## src/rtl/vga_pkg.sv

```systemverilog
// Shared definitions for the VGA plot scheduler: screen defaults, colour layout and FSM states.
package vga_pkg;

    localparam int X_MAX_DEFAULT = 160;
    localparam int Y_MAX_DEFAULT = 120;
    localparam int COLOUR_W      = 24;

    // Colour is packed {R,G,B}, one byte per channel.
    localparam int R_HI = 23;
    localparam int R_LO = 16;
    localparam int G_HI = 15;
    localparam int G_LO = 8;
    localparam int B_HI = 7;
    localparam int B_LO = 0;

    typedef enum logic {
        SERVE = 1'b0,
        CLEAR = 1'b1
    } state_t;

    function automatic logic [7:0] red_of(input logic [COLOUR_W-1:0] colour);
        return colour[R_HI:R_LO];
    endfunction

    function automatic logic [7:0] green_of(input logic [COLOUR_W-1:0] colour);
        return colour[G_HI:G_LO];
    endfunction

    function automatic logic [7:0] blue_of(input logic [COLOUR_W-1:0] colour);
        return colour[B_HI:B_LO];
    endfunction

endpackage

```

## src/rtl/vga_plot_scheduler_if.sv

```systemverilog
// Valid/ready pixel-write channel from a drawing unit into the plot scheduler.
interface vga_plot_scheduler_if;
    import vga_pkg::*;

    logic                valid;
    logic                ready;
    logic [7:0]          x;
    logic [7:0]          y;
    logic [COLOUR_W-1:0] colour;

    modport master (output valid, output x, output y, output colour, input ready);
    modport slave  (input valid, input x, input y, input colour, output ready);

endinterface

```

## src/rtl/xy_sweep_counter.sv

```systemverilog
// Row-major (x,y) sweep over an X_MAX by Y_MAX screen; last flags the final pixel.
module xy_sweep_counter #(
    parameter int X_MAX = 160,
    parameter int Y_MAX = 120
) (
    input  logic       clk,
    input  logic       resetn,
    input  logic       start,
    input  logic       step,
    output logic [7:0] x,
    output logic [7:0] y,
    output logic       last
);

    localparam logic [7:0] X_END = 8'(X_MAX - 1);
    localparam logic [7:0] Y_END = 8'(Y_MAX - 1);

    // Terminal compares come before any increment so a 256-wide screen never overflows.
    always_ff @(posedge clk or negedge resetn) begin
        if (!resetn) begin
            x <= 8'd0;
            y <= 8'd0;
        end else if (start) begin
            x <= 8'd0;
            y <= 8'd0;
        end else if (step) begin
            if (x == X_END) begin
                x <= 8'd0;
                if (y == Y_END) begin
                    y <= 8'd0;
                end else begin
                    y <= y + 8'd1;
                end
            end else begin
                x <= x + 8'd1;
            end
        end
    end

    assign last = (x == X_END) && (y == Y_END);

endmodule

```

## src/rtl/vga_plot_scheduler.sv

```systemverilog
// Arbitrates the single VGA pixel-write port between two requesters and a full-screen clear engine.
module vga_plot_scheduler
    import vga_pkg::*;
#(
    parameter int X_MAX = X_MAX_DEFAULT,
    parameter int Y_MAX = Y_MAX_DEFAULT
) (
    input  logic                clk,
    input  logic                resetn,
    input  logic                clear_start,
    input  logic [COLOUR_W-1:0] clear_colour,
    output logic                clear_busy,
    output logic                clear_done,
    vga_plot_scheduler_if.slave req0,
    vga_plot_scheduler_if.slave req1,
    output logic [7:0]          vga_x_out,
    output logic [7:0]          vga_y_out,
    output logic [7:0]          R_buffer,
    output logic [7:0]          G_buffer,
    output logic [7:0]          B_buffer,
    output logic                plot,
    output logic                oob_drop
);

    state_t              state;
    logic                last_grant;
    logic [COLOUR_W-1:0] latched_colour;

    logic                clear_accept;
    logic                grant0;
    logic                grant1;
    logic [7:0]          pick_x;
    logic [7:0]          pick_y;
    logic [COLOUR_W-1:0] pick_colour;
    logic                in_range;

    logic [7:0]          sweep_x;
    logic [7:0]          sweep_y;
    logic                sweep_last;

    // A pending clear outranks both requesters; ties between requesters go to the one not served last.
    always_comb begin
        clear_accept = 1'b0;
        grant0       = 1'b0;
        grant1       = 1'b0;
        if (state == SERVE) begin
            if (clear_start) begin
                clear_accept = 1'b1;
            end else if (req0.valid && req1.valid) begin
                if (last_grant) begin
                    grant0 = 1'b1;
                end else begin
                    grant1 = 1'b1;
                end
            end else if (req0.valid) begin
                grant0 = 1'b1;
            end else if (req1.valid) begin
                grant1 = 1'b1;
            end
        end
    end

    assign req0.ready  = grant0 & resetn;
    assign req1.ready  = grant1 & resetn;

    assign pick_x      = grant1 ? req1.x      : req0.x;
    assign pick_y      = grant1 ? req1.y      : req0.y;
    assign pick_colour = grant1 ? req1.colour : req0.colour;
    assign in_range    = ({1'b0, pick_x} < 9'(X_MAX)) && ({1'b0, pick_y} < 9'(Y_MAX));

    xy_sweep_counter #(
        .X_MAX (X_MAX),
        .Y_MAX (Y_MAX)
    ) u_sweep (
        .clk    (clk),
        .resetn (resetn),
        .start  (clear_accept),
        .step   (state == CLEAR),
        .x      (sweep_x),
        .y      (sweep_y),
        .last   (sweep_last)
    );

    // Busy covers the final clear plot too, so it drops one cycle after clear_done.
    always_ff @(posedge clk or negedge resetn) begin
        if (!resetn) begin
            state          <= SERVE;
            last_grant     <= 1'b1;
            latched_colour <= '0;
            vga_x_out      <= 8'd0;
            vga_y_out      <= 8'd0;
            R_buffer       <= 8'd0;
            G_buffer       <= 8'd0;
            B_buffer       <= 8'd0;
            plot           <= 1'b0;
            oob_drop       <= 1'b0;
            clear_busy     <= 1'b0;
            clear_done     <= 1'b0;
        end else begin
            plot       <= 1'b0;
            oob_drop   <= 1'b0;
            clear_done <= 1'b0;
            clear_busy <= clear_accept || (state == CLEAR);
            case (state)
                SERVE: begin
                    if (clear_accept) begin
                        state          <= CLEAR;
                        latched_colour <= clear_colour;
                    end else if (grant0 || grant1) begin
                        last_grant <= grant1;
                        if (in_range) begin
                            vga_x_out <= pick_x;
                            vga_y_out <= pick_y;
                            R_buffer  <= red_of(pick_colour);
                            G_buffer  <= green_of(pick_colour);
                            B_buffer  <= blue_of(pick_colour);
                            plot      <= 1'b1;
                        end else begin
                            oob_drop  <= 1'b1;
                        end
                    end
                end
                CLEAR: begin
                    vga_x_out <= sweep_x;
                    vga_y_out <= sweep_y;
                    R_buffer  <= red_of(latched_colour);
                    G_buffer  <= green_of(latched_colour);
                    B_buffer  <= blue_of(latched_colour);
                    plot      <= 1'b1;
                    if (sweep_last) begin
                        clear_done <= 1'b1;
                        state      <= SERVE;
                    end
                end
            endcase
        end
    end

endmodule

```

## src/flat_wrapper.sv

```systemverilog
// flat-port wrapper written by rule: the top's interface ports become plain ports
module vga_plot_scheduler_flat import vga_pkg::*;
#(
    parameter int X_MAX = X_MAX_DEFAULT,
    parameter int Y_MAX = Y_MAX_DEFAULT
)
  (clk, resetn, clear_start, clear_colour, clear_busy, clear_done, vga_x_out, vga_y_out, R_buffer, G_buffer, B_buffer, plot, oob_drop, req0_valid, req0_x, req0_y, req0_colour, req0_ready, req1_valid, req1_x, req1_y, req1_colour, req1_ready);
  vga_plot_scheduler_if req0_i ();
  vga_plot_scheduler_if req1_i ();
  input  logic clk;
  input  logic resetn;
  input  logic clear_start;
  input  logic [COLOUR_W-1:0] clear_colour;
  output logic clear_busy;
  output logic clear_done;
  output logic [7:0] vga_x_out;
  output logic [7:0] vga_y_out;
  output logic [7:0] R_buffer;
  output logic [7:0] G_buffer;
  output logic [7:0] B_buffer;
  output logic plot;
  output logic oob_drop;
  input wire logic [$bits(req0_i.valid)-1:0] req0_valid;
  input wire logic [$bits(req0_i.x)-1:0] req0_x;
  input wire logic [$bits(req0_i.y)-1:0] req0_y;
  input wire logic [$bits(req0_i.colour)-1:0] req0_colour;
  output wire logic [$bits(req0_i.ready)-1:0] req0_ready;
  input wire logic [$bits(req1_i.valid)-1:0] req1_valid;
  input wire logic [$bits(req1_i.x)-1:0] req1_x;
  input wire logic [$bits(req1_i.y)-1:0] req1_y;
  input wire logic [$bits(req1_i.colour)-1:0] req1_colour;
  output wire logic [$bits(req1_i.ready)-1:0] req1_ready;
  assign req0_i.valid = req0_valid;
  assign req0_i.x = req0_x;
  assign req0_i.y = req0_y;
  assign req0_i.colour = req0_colour;
  assign req0_ready = req0_i.ready;
  assign req1_i.valid = req1_valid;
  assign req1_i.x = req1_x;
  assign req1_i.y = req1_y;
  assign req1_i.colour = req1_colour;
  assign req1_ready = req1_i.ready;
  vga_plot_scheduler #(.X_MAX(X_MAX), .Y_MAX(Y_MAX)) u_core (.clk(clk), .resetn(resetn), .clear_start(clear_start), .clear_colour(clear_colour), .clear_busy(clear_busy), .clear_done(clear_done), .req0(req0_i), .req1(req1_i), .vga_x_out(vga_x_out), .vga_y_out(vga_y_out), .R_buffer(R_buffer), .G_buffer(G_buffer), .B_buffer(B_buffer), .plot(plot), .oob_drop(oob_drop));
endmodule
```

## config.mk

```make
export PLATFORM = ihp-sg13g2
export DESIGN_NAME = vga_plot_scheduler_flat
export DESIGN_NICKNAME = d
export VERILOG_FILES = /design/src/rtl/vga_pkg.sv /design/src/rtl/vga_plot_scheduler_if.sv /design/src/rtl/xy_sweep_counter.sv /design/src/rtl/vga_plot_scheduler.sv /design/src/flat_wrapper.sv
export SDC_FILE = /design/constraint.sdc
export NUM_CORES = 1
export LEC_CHECK = 0
export BUFFER_PORTS_ARGS = -buffer_cell sg13g2_buf_2
export CORE_ASPECT_RATIO = 1.5
export CORE_MARGIN = 20
export CORE_UTILIZATION = 52
export CTS_CLUSTER_DIAMETER = 80
export DETAILED_ROUTE_END_ITERATION = 10
export GPL_TIMING_DRIVEN = 0
export PLACE_DENSITY = 0.88
export SETUP_SLACK_MARGIN = 0.3
export SLEW_MARGIN = 0
export SYNTH_ARGS = -nofsm -noshare
export SYNTH_HDL_FRONTEND = slang
export SYNTH_HIERARCHICAL = 1
export SYNTH_SLANG_ARGS = --single-unit
```

## constraint.sdc

```tcl
create_clock -name clk -period 1.65 [get_ports clk]
set_input_delay 0 -clock clk [delete_from_list [all_inputs] [get_ports clk]]
set_output_delay 0 -clock clk [all_outputs]
set_load 0.05 [all_outputs]
```

==> summary.md, run 1 <==
| Metric | Value |
|---|---|
| Sw Share | 24.0% |
| Final Cycle Share | 84.6% |
| Metal3 WL | 9110 microns |
| Final non-filler cell total | 764 |
| Slowest CP cell | dfrbpq_2 |
| Top-area cell type share of the netlist area | approximately 52% |
| Final Wtd Congestion | 0.567 |
| Placed Instance Area | 9790 sq um |
| Metal4 wire length | 3560 microns |
| Metal2 Wirelength | about 15000 microns |
| Max_slew headroom | 87.4% |
| Startpoint class of the critical path | register |
| Yosys reg bits | 86 |
| HPWL after detailed placement | 16900 microns |
| DRT iter0 DRCs | 627 |
| Crit path kind | register to register |
| Max cap viols | 0 |
| Worst skew pair latency | 0.30 ns |
| Dpl cells | 636 |
| Max-slew violations | 0 |
| Vias/cell | about 6.8 |
| Hold slack final | -0.00196 ns |
| ANT nets after route | 0 |
| Synth area leader | dfrbpq_1 |
| Core Region | 14900 sq um |
| Antenna violations before repair | 0 |
| Yosys warns | 5 |
| PortBufs | 154 |
| Clk sinks | 86 |
| Reg-to-reg slack, setup | 0.25 ns |
| Mean Syn Cell Area | 18.4 sq um |
| Final WS setup | 0.255 ns |
| Largest net degree at the start of global routing | 17 |
| Req. time, crit path | 1.82 ns |
| Setup TNS | 0 ns |
| Final Skew | between 0.004 and 0.005 ns |
| # diodes | 0 |
| Layout area overhead | 50.6% |
| Worst path max stage delay | 0.22 ns |
| Clk root buf | buf_8 |
| DR vias | around 5200 |
| Fill cells | between 400 and 500 |
| Die Wd | 142 microns |
| Largest fanout on the critical path | 8 |
| Ordered cell list for the critical path | buf_4 -> nor2_2 -> and3_1 -> a22oi_1 -> buf_4 -> buf_2 -> buf_2 -> nand2b_1 -> nand2_1 |
| Share of cells above drive strength 1 | 27.7% |
| Number of remaining DRC errors | 0 |
| Slew @ Worst Pin | approximately 0.32 ns |
| Vias in the first global route | 4850 |
| Die height | 193 microns |
| Yosys cell types | 30 |
| Ports | 155 |
| Switch Pwr | around 1700 uW |
| Synth area leaders | dfrbpq_1 (52%), mux2_1 (15%), a22oi_1 (5.5%) |
| Power density over the cells | 581 nW/um^2 |
| Final Hold Viols | 3 |
| # rows | 39 |
| CP endpoint kind | register |
| Worst slack, placed | 0.0563 ns |
| Seq/Total Area, Yosys | 52.0% |
| Clock group share of total power | about 30% |
| Ys flop type | dfrbpq_1 |
| Status | complete, but fails checks |
| Final nets | 865 |
| Reg power frac | 49.7% |
| Tap Count | 0 |
| Die area | between 20000 and 30000 sq um |
| Number of setup violations in the final report | 0 |
| Internal | 5380 uW |
| First-pass GRT wire length | 38400 microns |
| VDD IR-drop max | 7.85 mV |
| Leak | roughly 0.31 uW |
| Initial cell density of the core | 54.2% |
| Min Tclk post-route | 1.40 ns |
| Max-fanout violation count | 1 |
| Clk buf depth | 2 |
| RSZ-0062 raised after global routing | false |
| Router iterations before antenna repair | 5 |
| Post-Syn Nets | 550 |
| CTS buffer count | 17 |
| Most common cell after layout, fill and taps aside | buf_2 |
| Total GRT Usage | between 10% and 20% |
| Most frequent cells in the layout | buf_2 (178), dlygate4sd3_1 (87), dfrbpq_1 (85) |
| Hold crit path type | input pin to register |
| CTS tree | done |
| Crit path DAT | 1.56 ns |
| Worst-path clk slew | roughly 0.03 ns |
| H-tree depth | 4 |
| Final std cell area, no fill | 12200 sq um |
| Avg WL per Cell | 35.7 microns |
| Synth Cell Area | 8100 sq um |
| Violated checks | negative hold slack, max-fanout violations |
| Routed Wire Length | ~27000 microns |
| Combinational power share | 19.4% |
| Grt total ovfl | 0 |
| Max Fclk | between 700 and 800 MHz |
| Syn Inst Count | about 440 |
Yosys cell counts (8+ instances only):
| cell | instances |
|---|---|
| a22oi_1 | 41 |
| buf_1 | 13 |
| dfrbpq_1 | 86 |
| nand2b_1 | 41 |
| inv_1 | 10 |
| o21ai_1 | 8 |
| buf_2 | 10 |
| nor2b_1 | 44 |
| mux2_1 | 65 |
| nor2_1 | 13 |
| a21oi_1 | 9 |
| nand2_1 | 49 |
| nand4_1 | 11 |
cells by family (layout without fill, tap and decap cells):
family / after synthesis / in the layout / share of synthesized area [%]
buffers and inverters: 37 / 360 / 3.68
AO/OA/AOI/OAI: 62 / 62 / 8.07
flip-flops: 86 / 86 / 52.0
AND/OR/NAND/NOR: 185 / 185 / 20.6
multiplexers: 65 / 65 / 14.6
XOR/XNOR: 6 / 6 / 1.08
per-stage QoR:
stage / util, % / total power (uW)
2_1_floorplan: - / 4240
3_3_place_gp: 63.6 / 4610
3_5_place_dp: 65.6 / 4670
4_1_cts: 80.5 / 6940
5_1_grt: 81.7 / 7270
6_report: 81.7 / 7090
flip-flops by register name, indices dropped and copies added (netlist names), 8 cells and up:
| register | flops |
|---|---|
| u_core/G_buffer | 8 |
| u_core/B_buffer | 8 |
| u_core/vga_y_out | 8 |
| u_core/R_buffer | 8 |
| u_core/latched_colour | 24 |
| u_core/u_sweep/x | 8 |
| u_core/u_sweep/y | 8 |
| u_core/vga_x_out | 8 |
power by group through the flow:
stage | registers, uW | logic, uW | clock network (uW)
after floorplan | 3770 | 474 | 0
after global placement | 3500 | 1110 | 0
after detailed placement | 3510 | 1160 | 0
after CTS | 3500 | 1300 | 2150
after global routing | 3550 | 1450 | 2280
final | 3520 | 1380 | 2190
worst max-delay path, delay by kind of cell, from the launching register on:
kind                   cells  cell delay (ns)
AO/OA/AOI/OAI              1             0.14
buffers and inverters      4             0.55
flip-flops                 1             0.22
AND/OR/NAND/NOR            4             0.34
final timing paths:
path | startpoint | to | cells after the start
max | u_core/state$_DFF_PN0_ | u_core/B_buffer[2]$_DFFE_PN0P_ | 9
min | req0_y[6] | u_core/vga_y_out[6]$_DFFE_PN0P_ | 4
max reg2reg | u_core/state$_DFF_PN0_ | u_core/B_buffer[2]$_DFFE_PN0P_ | 9
min reg2reg | u_core/vga_y_out[7]$_DFFE_PN0P_ | u_core/vga_y_out[7]$_DFFE_PN0P_ | 2
max in group asynchronous | resetn | u_core/B_buffer[4]$_DFFE_PN0P_ | 5
min in group asynchronous | resetn | u_core/u_sweep/x[7]$_DFFE_PN0P_ | 3
layout make-up:
type | instances | area [sq um] | share of cell area [%]
Inverter | 10 | 54.4 | 0.446
Clock buffer | 17 | 749 | 6.14
Sequential cell | 86 | 4210 | 34.6
Multi-Input combinational cell | 318 | 3590 | 29.4
Clock inverter | 10 | 54.4 | 0.446
Buffer | 27 | 259 | 2.13
Timing Repair Buffer | 296 | 3280 | 26.9
metal layers:
layer / GRT usage [%] / share of wire, % / vias up
Metal5: 0 / 0 / -
Metal4: 2.06 / 13 / 0
Metal3: 15.1 / 33 / 425
Metal2: 38.9 / 53 / 2509
Metal1: - / - / 2249
what timing repair did:
action | in CTS | in global routing
resized for setup | 10 | 15
endpoints found under the hold margin | 56 | 2
setup endpoints to repair | 66 | 69
hold buffers | 84 | 3
pin swaps | 1 | 7
setup buffers | 4 | 8
Power figures use the tool's default switching activity.
==> run 2, diff against run 1 <==
Clock period 1.65 ns to 1.3 ns, I/O delays scaled along.
==> summary.md, run 2 (synthesis results as in run 1) <==
| Metric | Value |
|---|---|
| Min Tclk post-route | 1.33 ns (-0.0612 ns) |
| Largest net degree at the start of global routing | 17 (unchanged) |
| Crit path DAT | 1.51 ns (-0.05 ns) |
| Most frequent cells in the layout | buf_2 (175), dlygate4sd3_1 (88), dfrbpq_1 (75) |
| Final Cycle Share | 103% (+18 points) |
| Die height | 193 microns (unchanged) |
| Crit path kind | register to register |
| CTS buffer count | 17 (unchanged) |
| Violated checks | max-fanout violations, negative setup slack |
| CTS tree | done |
| First-pass GRT wire length | 43300 microns (+13%) |
| Number of setup violations in the final report | 3 (+3) |
| Final Hold Viols | 0 (-3) |
| Clk root buf | buf_8 |
| RSZ-0062 raised after global routing | true |
| PortBufs | 154 (unchanged) |
| Max-slew violations | 0 (unchanged) |
| Max cap viols | 0 (unchanged) |
| # rows | 39 (unchanged) |
| CP endpoint kind | register |
| Clk sinks | 86 (unchanged) |
| Share of cells above drive strength 1 | 34.1% (+6.4 points) |
| VDD IR-drop max | 13.4 mV (+71%) |
| Total GRT Usage | 15.2% (+2.0 points) |
| Final nets | 917 (+6.0%) |
| Max FFs per register | 24 (unchanged) |
| Core Region | 14900 sq um (unchanged) |
| HPWL after detailed placement | 16700 microns (-1.1%) |
| Worst-path clk slew | 0.03 ns (about the same) |
| Worst skew pair latency | 0.31 ns (about the same) |
| Max Fclk | 750 MHz (+4.6%) |
| Slew @ Worst Pin | 0.298 ns (-0.0180 ns) |
| Vias in the first global route | 5195 (+7.1%) |
| Ports | 155 (unchanged) |
| Max_slew headroom | 88.1% (+0.72 points) |
| Antenna violations before repair | 0 (unchanged) |
| Largest fanout on the critical path | 8 (unchanged) |
| Most common cell after layout, fill and taps aside | buf_2 |
| Startpoint class of the critical path | register |
| Final std cell area, no fill | 13600 sq um (+12%) |
| ANT nets after route | 0 (unchanged) |
| Avg WL per Cell | 44.5 microns (+25%) |
| Initial cell density of the core | 54.2% (unchanged) |
| Final WS setup | -0.0339 ns (-0.289 ns) |
| Routed Wire Length | 36500 microns (+34%) |
| Leak | 0.275 uW (-12%) |
| Tap Count | 0 (unchanged) |
| Max-fanout violation count | 1 (unchanged) |
| Power density over the cells | 705 nW/um^2 (+21%) |
| DRT iter0 DRCs | 976 (+56%) |
| Die Wd | 142 microns (unchanged) |
| Final Wtd Congestion | 0.572 (+0.90%) |
| Hold crit path type | input pin to register |
| Req. time, crit path | 1.47 ns (-0.35 ns) |
| H-tree depth | 4 (unchanged) |
| Status | complete, but fails checks |
| Router iterations before antenna repair | 6 (+1) |
| Util after Layout | 91.1% (+9.4 points) |
| Reg with most FFs | u_core/latched_colour |
| Layout area overhead | 68.0% |
| Clk buf depth | 2 (unchanged) |
| DR vias | 6132 (+18%) |
| Final Power | 9580 uW (+35%) |
| Vias/cell | 7.47 (+10%) |
| Number of remaining DRC errors | 0 (unchanged) |
| Die area | 27400 sq um (unchanged) |
| Placed Instance Area | 9820 sq um (+0.26%) |
| Final Skew | 0.00354 ns (-0.000550 ns) |
| # diodes | 0 (unchanged) |
| Grt total ovfl | 0 (unchanged) |
## run 2: final timing paths
check                      slack [ns]                                   end                            startpoint  cells after the start
setup / recovery                -0.03        u_core/B_buffer[4]$_DFFE_PN0P_         u_core/last_grant$_DFFE_PN1P_                      9
hold / removal                   0.03       u_core/vga_y_out[4]$_DFFE_PN0P_                             req0_y[4]                      4
setup reg to reg                -0.03        u_core/B_buffer[4]$_DFFE_PN0P_         u_core/last_grant$_DFFE_PN1P_                      9
hold reg to reg                  0.33  u_core/latched_colour[2]$_DFFE_PN0P_  u_core/latched_colour[2]$_DFFE_PN0P_                      1
max in group asynchronous        0.62        u_core/B_buffer[5]$_DFFE_PN0P_                                resetn                      4
min in group asynchronous        0.07       u_core/vga_y_out[1]$_DFFE_PN0P_                                resetn                      2
## run 2: per-stage QoR
stage	instances	worst slack [ns]	hold slack [ns]	TNS [ns]
final	821	-0.0339	0.0295	-0.0546
after global routing	821	-0.0261	0.0183	-0.0601
after CTS	789	0.157	0.00523	0
after detailed placement	637	-0.157	0.191	-2.43
after global placement	595	-0.00663	0.190	-0.0779
after floorplan	441	0.277	0.0970	0
## run 2: critical path, cell delays in order (launching register included)
cell	delay [ns]
dfrbpq_2	0.21
nor2b_2	0.05
buf_2	0.09
nor3_2	0.18
buf_8	0.14
buf_8	0.08
buf_16	0.08
mux2_1	0.21
nand2b_1	0.08
nand2_1	0.08
## run 2: report_power, final
part	switching [uW]	internal (uW)
clock	1030	1910
sequential	318	4200
combinational	1180	938
## run 2: layout make-up
cell class,count,area [sq um]
Multi-Input combinational cell,318,3700
Clock buffer,22,786
Buffer,27,548
Sequential cell,86,4230
Fill cell,287,1330
Inverter,10,54.4
Timing Repair Buffer,348,4220
Clock inverter,10,54.4
## run 2: what timing repair did
action                                  in CTS  in global routing
setup buffers                               32                 32
hold buffers                                88                  0
endpoints found under the setup margin      78                 82
endpoints found under the hold margin       57                  0
pin swaps                                   48                 27
resized for setup                           93                 59
## run 2: metal layers
layer	share of wire (%)	GRT usage, %	up-vias	wire (microns)
Metal3	33	17.0	835	12200
Metal5	0.36	0	-	130
Metal2	44	42.7	2906	16200
Metal1	-	-	2353	-
Metal4	22	4.83	38	8050
==> run 3, diff against run 2 <==
Settings changed: CORE_UTILIZATION 52 to 57, CTS_BUF_LIST set to sg13g2_buf_2 sg13g2_buf_4 sg13g2_buf_8, GPL_ROUTABILITY_DRIVEN set to 0, PLACE_DENSITY 0.88 to 0.95.
Clock period 1.3 ns to 1.6 ns, I/O delays scaled along.
==> summary.md, run 3 (synthesis results as in run 1) <==
| Metric | Value |
|---|---|
| Status | complete, but fails checks |
| Violated checks | max-fanout violations |
| Hold Crit Endpoint | u_core/vga_x_out[0]$_DFFE_PN0P_ |
| Vias/cell | 7.47 (about the same) |
| Slowest CP cell | dfrbpq_1 |
| Hold crit path type | input pin to register |
| Antenna violations before repair | 0 (unchanged) |
| PortBufs | 154 (unchanged) |
| H-tree depth | 4 (unchanged) |
| Clk sinks | 86 (unchanged) |
| Final std cell area, no fill | 11000 sq um (-19%) |
| Hold wc startpoint | req0_x[0] |
| Grt total ovfl | 0 (unchanged) |
| Max cap viols | 0 (unchanged) |
| Avg WL per Cell | 39.9 microns (-10%) |
| Reg2reg end | u_core/G_buffer[2]$_DFFE_PN0P_ |
| Metal3 Use GR | 17.1% (+0.070 points) |
| Worst-case reg-to-reg path depth | 8 (-1) |
| Vias in the first global route | 4838 (-6.9%) |
| Die area | 25500 sq um (-6.7%) |
| Most frequent CP cell | buf_2 |
| Crit-path leading delay family | buffers and inverters |
| CTS tree | done |
| Number of setup violations in the final report | 0 (-3) |
| CTS buffer count | 17 (unchanged) |
| Power density over the cells | 583 nW/um^2 (-17%) |
| Ports | 155 (unchanged) |
| Number of remaining DRC errors | 0 (unchanged) |
| Routed Wire Length | 28200 microns (-23%) |
| Total GRT Usage | 14.3% (-0.88 points) |
| Clk buf depth | 2 (unchanged) |
| RSZ-0062 raised after global routing | false |
| Most common cell after layout, fill and taps aside | buf_2 |
| # rows | 37 (-5.1%) |
| Final Hold Viols | 0 (unchanged) |
| DRT iter0 DRCs | 559 (-43%) |
| CP endpoint kind | register |
| Hold slack final | 0.0482 ns (+0.0187 ns) |
| Max-slew violations | 0 (unchanged) |
| Clock group share of total power | 22.1% (-8.6 points) |
| Reg with most FFs | u_core/latched_colour |
| GR Metal4 Demand/Resource | 4.25% (-0.58 points) |
| Min Tclk post-route | 1.28 ns (-0.0540 ns) |
| Hold Crit Depth | 4 (unchanged) |
| # diodes | 0 (unchanged) |
| Most Crowded Layer GR | Metal2 |
| Max_slew headroom | 89.2% (+1.1 points) |
| Dpl cells | 638 (+0.16%) |
| ANT nets after route | 0 (unchanged) |
| Largest fanout on the critical path | 8 (unchanged) |
| Switch Pwr | 1650 uW (-35%) |
| Layout area overhead | 35.8% |
| Leak | 0.277 uW (+0.69%) |
| Max FFs per register | 24 (unchanged) |
| DR vias | 5280 (-14%) |
| Worst-path clk slew | 0.03 ns (about the same) |
| Share of cells above drive strength 1 | 31.8% (-2.3 points) |
| Reg2reg start | u_core/last_grant$_DFFE_PN1P_ |
| Internal | 4750 uW (-33%) |
| HPWL after detailed placement | 17500 microns (+5.0%) |
| Largest net degree at the start of global routing | 17 (unchanged) |
| Metal2 Usage GRT | 39.6% (-3.1 points) |
| Combinational power share | 21.0% (-1.1 points) |
| Crit path DAT | 1.39 ns (-0.12 ns) |
| Slew @ Worst Pin | 0.271 ns (-0.0279 ns) |
| Ordered cell list for the critical path | nor2b_2 -> nor3_2 -> buf_2 -> buf_2 -> buf_8 -> mux2_1 -> nand2b_1 -> nand2_1 |
| Max-fanout violation count | 1 (unchanged) |
| Reg power frac | 56.9% (+9.7 points) |
| VDD IR-drop max | 6.22 mV (-54%) |
| Initial cell density of the core | 59.7% (+5.5 points) |
| Final nets | 808 (-12%) |
| Tap Count | 0 (unchanged) |
| Max Fclk | 781 MHz (+4.2%) |
| Router iterations before antenna repair | 5 (-1) |
| Crit path kind | register to register |
| Most frequent cells in the layout | buf_2 (180), dfrbpq_1 (85), mux2_1 (65) |
| Final non-filler cell total | 707 (-14%) |
| Final Power | 6410 uW (-33%) |
| Die Wd | 137 microns (-3.2%) |
| Core Region | 13600 sq um (-9.2%) |
| Worst path max stage delay | 0.23 ns (+0.02 ns) |
| Sw Share | 25.8% (-0.58 points) |
| Placed Instance Area | 9810 sq um (-0.11%) |
| Req. time, crit path | 1.71 ns (+0.24 ns) |
| Reg-to-reg slack, setup | 0.32 ns (+0.35 ns) |
| Worst path bufs/invs | 3 (-1) |
| First-pass GRT wire length | 38600 microns (-11%) |
| Die height | 186 microns (-3.6%) |
| Final Cycle Share | 80.0% (-23 points) |
| Worst skew pair latency | 0.24 ns (-0.07 ns) |
| Clk root buf | buf_8 |
| Startpoint class of the critical path | register |
| Final Skew | 0.00638 ns (+0.00284 ns) |
run 3: cell types whose count changed in the layout (fill, tap and decap cells not counted), moves of 8 or more:
cell,delta
dfrbpq_1,+10
dfrbpq_2,-10
buf_1,-32
buf_16,-28
buf_4,+8
dlygate4sd3_1,-62
run 3: worst max path at each step:
stage	startpoint	endpoint	slack, ns	depth (start not counted)
after floorplan	u_core/state$_DFF_PN0_	u_core/u_sweep/x[0]$_DFFE_PN0P_	0.45	6
after detailed placement	u_core/state$_DFF_PN0_	u_core/u_sweep/x[2]$_DFFE_PN0P_	-0.30	10
after global routing	u_core/state$_DFF_PN0_	req1_ready	0.29	6
after global placement	u_core/state$_DFF_PN0_	u_core/u_sweep/x[2]$_DFFE_PN0P_	0.13	6
after CTS	u_core/state$_DFF_PN0_	u_core/G_buffer[1]$_DFFE_PN0P_	0.30	8
final	u_core/last_grant$_DFFE_PN1P_	u_core/G_buffer[2]$_DFFE_PN0P_	0.32	8
run 3: per-stage QoR:
stage,setup TNS (ns),setup WS [ns],utilization [%]
after detailed placement,-2.53,-0.299,72.3
after global routing,0,0.292,81.1
final,0,0.320,81.1
after global placement,0,0.134,70.0
after CTS,0,0.303,80.0
after floorplan,0,0.447,-
run 3: timing repair:
item / in CTS / in global routing
hold buffers: 26 / 0
setup endpoints to repair: 73 / 62
setup buffers: 9 / 7
resized for setup: 25 / 24
pin swaps: 3 / 10
endpoints found under the hold margin: 26 / 0
run 3: layout make-up:
cell class	instances	area, sq um
Fill cell	411	2560
Clock buffer	17	401
Sequential cell	86	4210
Multi-Input combinational cell	318	3590
Inverter	10	54.4
Clock inverter	10	54.4
Buffer	27	283
Timing Repair Buffer	239	2400
run 3: power by group through the flow:
stage | sequential [uW] | combinational [uW] | clock (uW)
5_1_grt | 3670 | 1410 | 1490
6_report | 3650 | 1350 | 1420
4_1_cts | 3600 | 1280 | 1380
3_3_place_gp | 3600 | 1140 | 0
3_5_place_dp | 3620 | 1210 | 0
2_1_floorplan | 3880 | 489 | 0
run 3: routing by layer:
metal | part of all wire, % | up-vias | wire (microns)
Metal3 | 35 | 569 | 9840
Metal5 | 0.59 | - | 165
Metal1 | - | 2142 | -
Metal4 | 16 | 10 | 4520
Metal2 | 48 | 2559 | 13700
run 3: tightest hold or removal path, cell delays in order:
cell,delay (ns)
buf_2,0.06
mux2_1,0.11
nand2b_1,0.04
nand2_1,0.04
